### config.mk
export PLATFORM = asap7
export DESIGN_NAME = hsv_core_issue_regfile_ctrl
export DESIGN_NICKNAME = d
export VERILOG_FILES = /design/src/rtl/hsv_core_issue_regfile_ctrl.sv
export SDC_FILE = /design/constraint.sdc
export NUM_CORES = 1
export LEC_CHECK = 0
export BUFFER_PORTS_ARGS = -buffer_cell BUFx4_ASAP7_75t_R
export CORE_MARGIN = 1
export CORE_UTILIZATION = 45
export CORNER = BC
export CTS_CLUSTER_DIAMETER = 8
export DETAILED_ROUTE_END_ITERATION = 12
export GPL_TIMING_DRIVEN = 0
export PLACE_DENSITY = 0.8
export SETUP_SLACK_MARGIN = 5.0
export SYNTH_ARGS = -nofsm -noshare
export SYNTH_HDL_FRONTEND = slang
export SYNTH_SLANG_ARGS = --single-unit
### constraint.sdc
# times in ps, capacitances in fF
create_clock -name clk_core -period 1045 [get_ports clk_core]
set_input_delay 156.75 -clock clk_core [delete_from_list [all_inputs] [get_ports clk_core]]
set_output_delay 156.75 -clock clk_core [all_outputs]
set_load 1 [all_outputs]
### src/rtl/hsv_core_issue_regfile_ctrl.sv
// Issue-stage register file controller: 3-state operand read FSM with write bypass and a
// two-requester round-robin writeback arbiter driving a single regfile write port.
module hsv_core_issue_regfile_ctrl #(
   parameter int unsigned NUM_REGS = 32
) (
   input  logic                        clk_core,
   input  logic                        rst,
   input  logic                        rd_req_valid,
   output logic                        rd_req_ready,
   input  logic [$clog2(NUM_REGS)-1:0] rd_rs1_addr,
   input  logic [$clog2(NUM_REGS)-1:0] rd_rs2_addr,
   output logic                        rd_rsp_valid,
   input  logic                        rd_rsp_ready,
   output logic [31:0]                 rd_rs1_data,
   output logic [31:0]                 rd_rs2_data,
   output logic [$clog2(NUM_REGS)-1:0] rf_rs1_addr,
   output logic [$clog2(NUM_REGS)-1:0] rf_rs2_addr,
   input  logic [31:0]                 rf_rs1_data,
   input  logic [31:0]                 rf_rs2_data,
   output logic                        rf_wr_en,
   output logic [$clog2(NUM_REGS)-1:0] rf_wr_addr,
   output logic [31:0]                 rf_wr_data,
   input  logic                        wb_a_valid,
   output logic                        wb_a_ready,
   input  logic [$clog2(NUM_REGS)-1:0] wb_a_addr,
   input  logic [31:0]                 wb_a_data,
   input  logic                        wb_b_valid,
   output logic                        wb_b_ready,
   input  logic [$clog2(NUM_REGS)-1:0] wb_b_addr,
   input  logic [31:0]                 wb_b_data
);

   localparam int unsigned AddrW = $clog2(NUM_REGS);

   typedef enum logic [1:0] {StIdle, StRead, StResp} state_e;

   state_e            r_state, w_state_nxt;
   logic [AddrW-1:0]  r_rs1_addr, r_rs2_addr;
   logic [31:0]       r_rs1_data, r_rs2_data;
   logic              r_byp1_vld, r_byp2_vld;
   logic [31:0]       r_byp1_data, r_byp2_data;
   logic              r_last_b;
   logic              w_grant_a, w_grant_b;

   // Ties go to whichever requester lost the previous contention.
   assign w_grant_a  = wb_a_valid && (!wb_b_valid || r_last_b);
   assign w_grant_b  = wb_b_valid && !w_grant_a;
   assign wb_a_ready = w_grant_a;
   assign wb_b_ready = w_grant_b;
   assign rf_wr_addr = w_grant_a ? wb_a_addr : wb_b_addr;
   assign rf_wr_data = w_grant_a ? wb_a_data : wb_b_data;
   assign rf_wr_en   = (w_grant_a || w_grant_b) && (rf_wr_addr != '0) && !rst;

   assign rd_req_ready = (r_state == StIdle);
   assign rd_rsp_valid = (r_state == StResp);
   assign rd_rs1_data  = r_rs1_data;
   assign rd_rs2_data  = r_rs2_data;
   assign rf_rs1_addr  = (r_state == StIdle) ? rd_rs1_addr : r_rs1_addr;
   assign rf_rs2_addr  = (r_state == StIdle) ? rd_rs2_addr : r_rs2_addr;

   // rf_wr_en already excludes x0, so an address match implies a nonzero operand.
   function automatic logic [31:0] f_capture(input logic [AddrW-1:0] addr,
                                             input logic              byp_vld,
                                             input logic [31:0]       byp_data,
                                             input logic [31:0]       rf_data);
      if (addr == '0)                              return 32'h0;
      else if (rf_wr_en && (rf_wr_addr == addr))   return rf_wr_data;
      else if (byp_vld)                            return byp_data;
      else                                         return rf_data;
   endfunction

   always_comb begin
      w_state_nxt = r_state;
      unique case (r_state)
         StIdle:  if (rd_req_valid) w_state_nxt = StRead;
         StRead:  w_state_nxt = StResp;
         StResp:  if (rd_rsp_ready) w_state_nxt = StIdle;
         default: w_state_nxt = StIdle;
      endcase
   end

   always_ff @(posedge clk_core or posedge rst) begin
      if (rst) begin
         r_state     <= StIdle;
         r_rs1_addr  <= '0;
         r_rs2_addr  <= '0;
         r_rs1_data  <= '0;
         r_rs2_data  <= '0;
         r_byp1_vld  <= 1'b0;
         r_byp2_vld  <= 1'b0;
         r_byp1_data <= '0;
         r_byp2_data <= '0;
         r_last_b    <= 1'b1;
      end else begin
         r_state <= w_state_nxt;
         if (wb_a_valid && wb_b_valid) r_last_b <= w_grant_b;
         unique case (r_state)
            StIdle: begin
               if (rd_req_valid) begin
                  r_rs1_addr  <= rd_rs1_addr;
                  r_rs2_addr  <= rd_rs2_addr;
                  // The regfile read launched this cycle returns pre-write data.
                  r_byp1_vld  <= rf_wr_en && (rf_wr_addr == rd_rs1_addr);
                  r_byp2_vld  <= rf_wr_en && (rf_wr_addr == rd_rs2_addr);
                  r_byp1_data <= rf_wr_data;
                  r_byp2_data <= rf_wr_data;
               end
            end
            StRead: begin
               r_rs1_data <= f_capture(r_rs1_addr, r_byp1_vld, r_byp1_data, rf_rs1_data);
               r_rs2_data <= f_capture(r_rs2_addr, r_byp2_vld, r_byp2_data, rf_rs2_data);
               r_byp1_vld <= 1'b0;
               r_byp2_vld <= 1'b0;
            end
            StResp: begin
               if (rf_wr_en && (rf_wr_addr == r_rs1_addr)) r_rs1_data <= rf_wr_data;
               if (rf_wr_en && (rf_wr_addr == r_rs2_addr)) r_rs2_data <= rf_wr_data;
            end
            default: ;
         endcase
      end
   end

endmodule

=== Yosys cells after proc, flatten, opt, wreduce, memory -nomap -nowiden ===
Cells that the tools add are included.

* Word-level logic and storage cells: 65
* Output and inout bits: 116
* Register bits after elaboration: 111

* Mux-type cells: 21
* Equal/unequal tests: 10
* Reduce and logical (&&, ||, !) cells: 25

{| class="wikitable"
|+ Operators with widths
! kind !! count
|-
| 2-to-1 mux 32 bit || 9
|-
| case mux 32 bit (2 select lines) || 2
|-
| equality test 5 bit || 4
|-
| 2-to-1 mux 5 bit || 3
|-
| logical NOT 5 bit || 2
|-
| AND reduction 2 bit || 5
|-
| logical AND 1 bit || 9
|-
| inequality test 2 x 1 -> 1 bit (second input constant) || 3
|-
| case mux 2 bit (3 select lines) || 1
|-
| nonzero test 5 bit || 1
|-
| 2-to-1 mux 2 bit || 2
|-
| case mux 1 bit (2 select lines) || 2
|-
| nonzero test 2 bit || 2
|-
| logical NOT 1 bit || 3
|-
| equality test 2 x 1 -> 1 bit (second input constant) || 1
|-
| equality test 2 bit (second input constant) || 1
|-
| logical NOT 2 bit || 1
|-
| logical OR 1 bit || 2
|-
| 2-to-1 mux 1 bit || 2
|-
| inequality test 2 bit (second input constant) || 1
|}

=== Longest topological paths before layout ===
Gate-level depths: netlist of run 1.

* Word-level depth: 12
* Depth in mapped cells: 12

=== Worst setup path after synthesis of run 1 ===
Ideal clock, no wire load.

* Path kind: in2out
* From: in rst
* To: out rf_wr_en
* Buffers on the path: 3
* Data arrival time: 512.5 ps
* Slack: 375.8 ps
* Stages: 6
* Cells stage by stage: INVx1 -> OA21x2 -> OA31x2 -> BUFx6f -> BUFx12f -> BUFx4f

* Longest elaborated chain between the ends: 2

{| class="wikitable"
|+ RTL lines
! what !! RTL line !! text
|-
| from (decl) || 7 || <nowiki>input logic rst,</nowiki>
|-
| logical NOT 1 bit (no source line) || -- ||
|-
| logical AND 1 bit || 52 || <nowiki>assign rf_wr_en = (w_grant_a || w_grant_b) && (rf_wr_addr != '0) && !rst;</nowiki>
|-
| to (decl) || 20 || <nowiki>output logic rf_wr_en,</nowiki>
|}

No other way between the ends.

=== Final worst setup path of run 1 ===
* From: in wb_a_valid
* To: out rf_wr_en

* Longest elaborated chain between the ends: 6
* Elaborated cells on any way between the ends: 8

{| class="wikitable"
|+ RTL lines
! what !! RTL line !! text
|-
| from (decl) || 23 || <nowiki>input logic wb_a_valid,</nowiki>
|-
| logical AND 1 bit * || 46 || <nowiki>assign w_grant_a = wb_a_valid && (!wb_b_valid || r_last_b);</nowiki>
|-
| parallel branches: the longest is 3 deep, another holds 2-to-1 mux 5 bit || -- ||
|-
| logical AND 1 bit * (2 in a row) || 52 ||
|}

Every way passes the cells marked *.

==> results of run 1 <==
[power breakdown]
group | switching, mW | internal (mW) | leakage (nW) | total, mW
clock | 0.0571 | 0.0411 | 1.53 | 0.0983
combinational | 0.353 | 0.383 | 91.9 | 0.736
sequential | 0.0674 | 0.272 | 13.0 | 0.340
total | 0.478 | 0.696 | 106 | 1.17
[sequential cells by signal (all words and copies together) (netlist names)]
signal,cells
r_byp1_vld,1
r_byp2_data,32
r_byp2_vld,1
r_last_b,1
r_rs1_addr,5
r_rs2_addr,5
r_state,2
rd_rs1_data,32
rd_rs2_data,32
[cells by family after synthesis]
group / after synthesis
simple gates: 456
compound gates: 340
buf+inv: 235
flops: 111
xor+xnor: 11
other cells: 1
[cell usage in the layout, fill, tap and decap left out, types with 14 or more instances in the layout]
| cell | count |
|---|---|
| OR2x2 | 37 |
| NOR2x1 | 60 |
| NAND3x1 | 17 |
| BUFx4 | 278 |
| INVx1 | 86 |
| NAND2x1 | 137 |
| AND3x1 | 36 |
| AOI21x1 | 14 |
| OA21x2 | 78 |
| AO21x1 | 117 |
| TIEHIx1 | 111 |
| AO32x1 | 36 |
| BUFx2 | 124 |
| OR3x1 | 56 |
| AND2x2 | 25 |
| DFFASRHQNx1 | 111 |
| AND4x1 | 64 |
| OA211x2 | 62 |
[layout make-up]
class                   count  area share, %
clock buffers              13          0.913
well taps                 130           2.12
flip-flops and latches    111           23.5
clock inverters             3          0.147
repair buffers            271           15.7
plain buffers             146           6.55
inverters                  89           2.21
tie cells                 111           2.72
multi-input cells         807           46.1
[metrics by stage]
| stage | power, mW | utilization (%) | setup slack [ps] |
|---|---|---|---|
| 4_1_cts | 1.17 | 57.9 | 530 |
| 3_3_place_gp | 1.07 | 57.0 | 262 |
| 6_report | 1.17 | 57.9 | 529 |
| 2_1_floorplan | 0.856 | - | 376 |
| 3_5_place_dp | 1.07 | 57.2 | 530 |
| 5_1_grt | 1.21 | 57.9 | 523 |
[layer usage]
| metal | vias up | global-route usage [%] |
|---|---|---|
| M7 | - | 0 |
| M6 | 0 | 0 |
| M5 | 0 | 4.28 |
| M4 | 195 | 4.03 |
| M3 | 1237 | 27.2 |
| M2 | 6913 | 30.2 |
| M1 | 4688 | - |
[how the worst max path moves through the flow]
stage,from,endpoint,slack [ps],cells after the start
after floorplan,rst,rf_wr_en,376,6
after global placement,rst,rf_wr_en,262,8
after detailed placement,wb_a_valid,rf_wr_en,530,11
after CTS,wb_a_valid,rf_wr_en,530,11
after global routing,wb_a_valid,rf_wr_en,523,11
final,wb_a_valid,rf_wr_en,529,11
[critical path, delay by kind of cell]
kind                   cells  cell delay, ps
buffers and inverters      8             140
AOI/OAI and AO/OA          3              55
==> impl_results.md, run 1 <==
- Cell with the most instances after synthesis: NAND2x1
- DRT Pass-1 Iters: 4
- Hold Path End: rd_rs2_data[19]
- Uppermost layer routed: M5
- Yosys cell types: 39
- Post-synth top area share: 30.0%
- Die Width: 19.6 um
- Postcts setup bufs: 0
- XOR/XNOR share of the synthesized area: 1.26%
- Startpoint Class: primary input
- CP max stage delay: 24 ps
- Clk_skew: 4.37 ps
- Adder-cell share of the synthesized area: 0%
- CTS root buffer: BUFx4
- CP Data Required Time: 888 ps
- Least-Margin Pin Slew: 112 ps
- Global-route wire length before repair: 6510 um
- Post-Syn Area: 140 um^2
- Outcome: completed
- WL M3: 2090 um
- R2R setup slack: 745 ps
- Highest-delay cell along the critical path: OA31x2
- Setup Crit Path Kind: primary input to output pin
- Worst R2R End: rd_rs1_data[31]
- #FFs+latches synth: 111
- FF/Latch Area: 42.1 um^2
- Hold path cells: 2
- Die H: 19.6 um
- Fin. max-slew vios: 0
- Worst EP arrival: 360 ps
- Placed Cells: 1,665
- DR WL/cell: 2.62 um
- Layout Nets: 1,700
- CTS tree: done
- Top FF cell, synth: DFFASRHQNx1
- Hold Vio Cnt, Final: 0
- Syn-to-layout area delta: 27.6%
- Final period util: 49.4%
- Diode count: 0
- Cell taking the most area after synthesis: DFFASRHQNx1
- Final Critical Period: 516 ps
- Vias in the first global route: 11,800
- Drt via density: 7.75
- Largest vdd supply drop: 1720 uV
- Routed Antenna Nets: 0
- Worst-path clk slew: 26 ps
- Multi-input gate area: 82.4 um^2
- Max cap viols: 0
- GRT Util Overall: 13.5%
- GP Congestion: 0.595
- Die ar.: 386 um^2
- Simple-Gate Fraction of Synth Area: 31.0%
- CTS Hold Bufs: 0
- FP Rows: 65
- Fin Setup TNS: 0 ps
- Post-DP HPWL: 3400 um
- Initial Util: 45.4%
- Cells after Synth: 1,154
- DP Area: 177 um^2
- Routed M2 length: 1470 um
- Synth area leaders: DFFASRHQNx1, NAND2x1, AO21x1, BUFx2, OA21x2
- GRT overflow: 0
- Synth cell count leaders: NAND2x1, BUFx2, AO21x1
- Post-synth ARST share: 100%
- Finish-stage setup viols: 0
- DRC violation count after routing: 0
- I/O pins: 270
- Largest net degree at the start of global routing: 57
- Filler instances: 1,704
- Worst Setup End Kind: output pin
- CTS buffer count: 9
- Drt initial violations: 359
- Hold WS: 51.0 ps
- DR WL M4: 615 um
- P_leak: 106 nW
- Largest family of logic cells by synthesized area: simple AND/OR/NAND/NOR gates
- Port bufs: 269
- Non-Filler Cell Area, Final: 179 um^2
- DR vias: 13,000
- Max clock buf depth: 2
- Worst-path cell chain: BUFx4 -> INVx2 -> AO21x1 -> BUFx4f -> AO21x1 -> BUFx3 -> OA31x2 -> BUFx6f -> BUFx12f -> BUFx4f -> BUFx4
- CTS sink count: 111
- Reg2reg path depth: 11
- Final cell count without fillers: 1,681
- Max H-tree Level: 3
- Core box area: 309 um^2
- Cts repair resizes: 0
- Share of post-route cells with drive strength above 1: 43.5%
- Power Density: 6570 nW/um^2
- Post-synthesis sequential area ratio: 30.0%
- Hold Path Class: register to register
- RR Startpoint: r_last_b
- Mean area per synthesized cell: 0.121 um^2
- CP max FO: 10
- Slew HR: 65.1%
- DRT Wirelength: 4400 um
- Warnings, synthesis: 1
- Clock latency on the worst-skew pair: 53 ps
- Post-synthesis compound-gate area fraction: 26.5%
- RSZ-0062 raised after global routing: false
- Worst Min Path Start: rd_rs2_data[19]
- Max Fclk: 1940 MHz
No activity file was read; power rests on OpenSTA's default activity.
==> run 2: changes to the inputs <==
- ABC_AREA: default -> 1
- PLACE_DENSITY: 0.8 -> 0.83
- clock period: 1045 -> 440 ps (I/O delays scaled with it)
==> run 2 against run 1 <==
  * Wire length fell by 8.6%
  * Critical path type is now register to output pin
  * Flip-flop and latch count is the same
  * Sequential power up 110%
  * Area after synthesis down 0.36%
  * Sequential share of layout area up 0.11 points
  * Global-route usage down 0.74 points
  * Register-to-register slack got worse by 650 ps
  * Largest cell class unchanged
  * Clock power rose by 120%
  * Synthesized cell count rose by 3.2%
  * First-iteration DRC count down 47%
  * Non-clock buffer count is 61 lower
==> impl_results.md, run 2 <==
- Mean area per synthesized cell: 0.117 um^2
- Critical path capture point: rf_wr_data[29]
- FP Rows: 64
- RSZ-0062 raised after global routing: false
- CP Data Required Time: 374 ps
- Worst-path cell chain: BUFx2 -> AND2x2 -> NOR2x1 -> INVx1 -> BUFx2 -> NAND2x1 -> OA21x2 -> INVx1 -> BUFx4
- Drt initial violations: 190
- Core box area: 303 um^2
- Highest-delay cell along the critical path: DFFASRHQNx1
- Postcts setup bufs: 0
- I/O pins: 270
- RR Startpoint: r_last_b
- Critical path origin: r_last_b
- Startpoint Class: register
- Die H: 19.6 um
- Cell with the most instances after synthesis: OAI21x1
- DR vias: 12,100
- Post-synth top area share: 30.1%
- Drt via density: 7.05
- Post-synthesis sequential area ratio: 30.1%
- DRT Wirelength: 4020 um
- Max H-tree Level: 3
- Vias in the first global route: 11,200
- Critical path buffers and inverters: 5
- CTS root buffer: BUFx4
- Filler instances: 1,638
- Outcome: completed
- Worst Setup End Kind: output pin
- Final Critical Period: 416 ps
- DR WL/cell: 2.34 um
- FF/Latch Area: 42.1 um^2
- Clock latency on the worst-skew pair: 54 ps
- Syn-to-layout area delta: 27.4%
- Post-Syn Area: 140 um^2
- Synth area leaders: DFFASRHQNx1, OAI21x1, NAND2x1, NOR2x1, AO21x1
- Final period util: 94.5%
- Least-Margin Pin Slew: 158 ps
- R2R setup slack: 91 ps
- Cts repair resizes: 0
- GRT overflow: 0
- DRT Pass-1 Iters: 4
- DP Area: 176 um^2
- Reg2reg path depth: 11
- Hold WS: 29.9 ps
- Multi-input gate area: 83.9 um^2
- Yosys cell types: 24
- Initial Util: 46.0%
- Worst R2R End: rd_rs1_data[5]
- Max cap viols: 0
- Synth cell count leaders: OAI21x1, NAND2x1, INVx1
- Slew HR: 50.7%
- Die Width: 19.6 um
- Top FF cell, synth: DFFASRHQNx1
- Final cell count without fillers: 1,715
- P_leak: 93.3 nW
- Crit-path leading delay family: buffers and inverters
- Hold Path Class: primary input to register
- Finish-stage setup viols: 0
- CP max stage delay: 52 ps
- Post-DP HPWL: 3230 um
- Max Fclk: 2410 MHz
- Port bufs: 269
- Critical path depth: 9
- Layout Nets: 1,736
- Cell taking the most area after synthesis: DFFASRHQNx1
- GP Congestion: 0.578
- Setup Crit Path Kind: register to output pin
- CTS buffer count: 9
- CTS tree: done
- #FFs+latches synth: 111
- CP max FO: 10
- GRT Util Overall: 12.7%
- Post-synth ARST share: 100%
- Non-Filler Cell Area, Final: 178 um^2
- Worst EP arrival: 350 ps
- Hold Vio Cnt, Final: 0
- Share of post-route cells with drive strength above 1: 26.6%
- Placed Cells: 1,699
- DRC violation count after routing: 0
- Diode count: 0
- Largest net degree at the start of global routing: 60
- Cells after Synth: 1,191
- Die ar.: 385 um^2
- CTS sink count: 111
- Power Density: 14,600 nW/um^2
- Global-route wire length before repair: 6110 um
- CTS Hold Bufs: 0
- Clk_skew: 5.48 ps
- Util after Layout: 58.7%
- Largest vdd supply drop: 4160 uV
- Routed Antenna Nets: 0
- Max clock buf depth: 2
- Most common cell after layout, fill and taps aside: BUFx4
- Fin Setup TNS: 0 ps
- Warnings, synthesis: 1
- Worst-path clk slew: 27 ps
- Fin. max-slew vios: 0
- Commonest non-fill, non-tap cells in the layout: BUFx4, OAI21x1, NAND2x1, INVx1, NOR2x1
[run 2: metrics by stage]
stage | power (mW) | setup slack, ps
final | 2.61 | 24.4
after CTS | 2.61 | 30.2
after global placement | 2.38 | 2.90
after detailed placement | 2.39 | 62.8
after global routing | 2.70 | 17.3
after floorplan | 1.92 | 84.4
[run 2: cell type report]
class                      count  share of cell area, %
tap                          128                   2.10
multi-input combinational    827                   47.1
clock buffer                  11                  0.713
sequential                   111                   23.6
inverter                     166                   4.10
buffer                        86                   3.56
timing repair buffer         270                   15.6
tie                          111                   2.73
clock inverter                 5                  0.393
[run 2: report_power, final]
| part | switching (mW) | internal [mW] | leakage, nW | total [mW] |
|---|---|---|---|---|
| clock network | 0.140 | 0.0788 | 1.37 | 0.219 |
| registers | 0.118 | 0.610 | 12.5 | 0.728 |
| logic | 0.946 | 0.713 | 79.4 | 1.66 |
[run 2: worst reg2reg max path: stages, from the launching register on]
cell and delay, ps:
DFFASRHQNx1 52, BUFx2 30, AOI211x1 35, NOR2x1 22, INVx2 17, NAND2x1 11
OAI21x1 29, NOR3x1 40, AOI21x1 36, BUFx2 39, NAND2x1 18, OAI21x1 8
[run 2: worst min-delay path by stage]
stage	slack (ps)	start	end	cells after the start
after floorplan	50	rd_rs2_data[0]	rd_rs2_data[0]	3
after global placement	49	rd_rs2_data[29]	rd_rs2_data[29]	3
after detailed placement	49	rd_rs2_data[5]	rd_rs2_data[5]	3
after CTS	29	rd_rs2_addr[0]	r_rs2_addr[0]	2
after global routing	27	rd_rs2_addr[0]	r_rs2_addr[0]	2
final	30	rd_rs2_addr[0]	r_rs2_addr[0]	2
[run 2: metal layers]
layer / vias to the layer above / part of all wire, % / routed length [um] / global-route usage [%]
M1: 4487 / - / - / -
M2: 6408 / 33 / 1330 / 28.3
M3: 1011 / 48 / 1930 / 25.8
M4: 190 / 14 / 544 / 3.92
M5: 0 / 5.3 / 213 / 4.09
M6: 0 / 0 / 0 / 0
M7: - / 0 / 0 / 0
[run 2: logic make-up (layout without fill, tap and decap cells)]
logic type / Yosys count / after routing / synth area share (%)
xor gates and xnor gates: 9 / 9 / 1.03
other: 1 / 111 / 0.0313
DFF: 111 / 111 / 30.1
AOI/OAI and AO/OA: 458 / 458 / 35.8
and+or+nand+nor: 360 / 360 / 23.3
buffers and inverters: 252 / 538 / 9.75
==> run 3: changes to the inputs <==
- CORE_ASPECT_RATIO: default -> 1.25
- RECOVER_POWER: default -> 25
==> run 3 against run 2 <==
  * Final area grew 0.35%
  * Wire length grew 0.55%
  * Fmax grew 1.8%
  * Cell count grew 0.99%
  * Worst setup slack gained 7.2 ps
  * Power shrank 0.10%
  * Clock skew grew 0.83 ps
  * Combinational power is essentially flat
==> impl_results.md, run 3 (synthesis gave the netlist of run 2 again) <==
- FP Rows: 72
- Hold Path Class: primary input to register
- Drt initial violations: 88
- Worst-path cell chain: BUFx2 -> AND2x2 -> NOR2x1 -> INVx1 -> BUFx2 -> NAND2x1 -> OA21x2 -> INVx1 -> BUFx4
- Postcts setup bufs: 0
- Finish-stage setup viols: 0
- Hold Vio Cnt, Final: 0
- Worst-path clk slew: 29 ps
- Max H-tree Level: 3
- GP Congestion: 0.577
- Critical path capture point: rf_wr_data[19]
- Highest-delay cell along the critical path: DFFASRHQNx1
- Routed Antenna Nets: 0
- RR Startpoint: r_last_b
- Post-DP HPWL: 3300 um
- PnR Total Power: 2.60 mW
- Cts repair resizes: 0
- Least-Margin Pin Slew: 203 ps
- Startpoint Class: register
- Seq pwr share: 27.9%
- Die H: 21.7 um
- Clock latency on the worst-skew pair: 54 ps
- CTS sink count: 111
- I/O pins: 270
- Largest vdd supply drop: 4670 uV
- Switching power: 1.21 mW
- Initial Util: 45.7%
- Comb power frac: 63.8%
- DRT Wirelength: 4040 um
- Util after Layout: 58.5%
- Largest net degree at the start of global routing: 55
- Final Critical Period: 408 ps
- Fin. max-slew vios: 0
- Max clock buf depth: 2
- R2R setup slack: 94 ps
- Clock power share: 8.3%
- CTS Hold Bufs: 0
- Outcome: completed
- Cell-internal power: 1.39 mW
- CTS tree: done
- RSZ-0062 raised after global routing: false
- Reg2reg path depth: 11
- GRT overflow: 0
- P_leak: 93.0 nW
- CP max FO: 10
- Most common cell after layout, fill and taps aside: BUFx4
- CP max stage delay: 52 ps
- CP Data Required Time: 374 ps
- Worst Setup End Kind: output pin
- Layout Nets: 1,737
- Critical path depth: 9
- Diode count: 0
- Worst Min Path Start: rd_rs1_addr[2]
- Critical path origin: r_last_b
- Port bufs: 269
- Worst R2R End: rd_rs1_data[22]
- Max Fclk: 2450 MHz
- Sw Share: 46.4%
- DR WL/cell: 2.33 um
- Hold WS: 31.7 ps
- GRT Util Overall: 12.7%
- Setup Crit Path Kind: register to output pin
- Global-route wire length before repair: 6170 um
- Worst EP arrival: 342 ps
- Fin Setup TNS: 0 ps
- Syn-to-layout area delta: 27.9%
- DR vias: 12,000
- Commonest non-fill, non-tap cells in the layout: BUFx4, OAI21x1, NAND2x1, INVx1, NOR2x1
- Power Density: 14,600 nW/um^2
- Final period util: 92.8%
- Die Width: 17.8 um
- Slew HR: 36.6%
- Max cap viols: 0
- Drt via density: 6.91
- CTS buffer count: 9
- Crit-path leading delay family: buffers and inverters
- Critical path buffers and inverters: 5
- Die ar.: 385 um^2
- DRC violation count after routing: 0
- DRT Pass-1 Iters: 4
- Core box area: 305 um^2
- CTS root buffer: BUFx4
- Clk_skew: 6.30 ps
- Share of post-route cells with drive strength above 1: 26.6%
- Vias in the first global route: 11,300
==> run 3: changes by cell type in the layout (fill, tap and decap cells not counted), sizes merged <==
cell / previous run / this run
CKINVDC: 1 / 3
INV: 170 / 169
==> run 3: worst register-to-register path: stages (launching register included) <==
cell         delay, ps
DFFASRHQNx1         52
BUFx2               30
AND2x2              26
OAI21x1             16
NAND2x1             30
NAND3x1             12
OAI21x1             30
NOR3x1              41
AOI21x1             32
BUFx2               37
NAND2x1             17
OAI21x1              8
==> run 3: final cells by class <==
type	count	area, um^2
fill	1675	127
multi-input combinational	827	83.9
sequential	111	42.1
timing repair buffer	271	27.6
inverter	166	7.28
buffer	86	6.34
tie	111	4.86
tap	144	4.20
clock inverter	6	1.24
clock buffer	10	1.09
==> run 3: how the worst min path moves through the flow <==
stage	to	depth (start not counted)
2_1_floorplan	rd_rs2_data[0]	3
3_3_place_gp	rd_rs2_data[8]	3
3_5_place_dp	rd_rs2_data[4]	3
4_1_cts	r_byp2_data[30]	2
5_1_grt	r_rs1_addr[2]	2
6_report	r_rs1_addr[2]	2
==> run 3: per-layer routing <==
metal	GRT usage (%)	wire (um)	vias up
M7	0	0	-
M6	0	0	0
M5	3.93	187	0
M4	3.50	444	196
M3	27.8	2120	881
M2	26.4	1290	6400
M1	-	-	4489
==> run 3: metrics by stage <==
step           cell area, um^2  cells  setup slack, ps
4_1_cts                    179   1732             33.8
2_1_floorplan              144   1301             84.4
3_3_place_gp               176   1714            -2.49
3_5_place_dp               177   1716             68.2
5_1_grt                    179   1732             22.0
6_report                   179   1732             31.5
==> run 3: power by group through the flow <==
| stage | Clock, mW | Combinational, mW | Sequential [mW] |
|---|---|---|---|
| after floorplan | 0 | 1.20 | 0.725 |
| after global placement | 0 | 1.64 | 0.740 |
| after detailed placement | 0 | 1.66 | 0.738 |
| after CTS | 0.216 | 1.67 | 0.726 |
| after global routing | 0.226 | 1.73 | 0.736 |
| final | 0.215 | 1.66 | 0.727 |
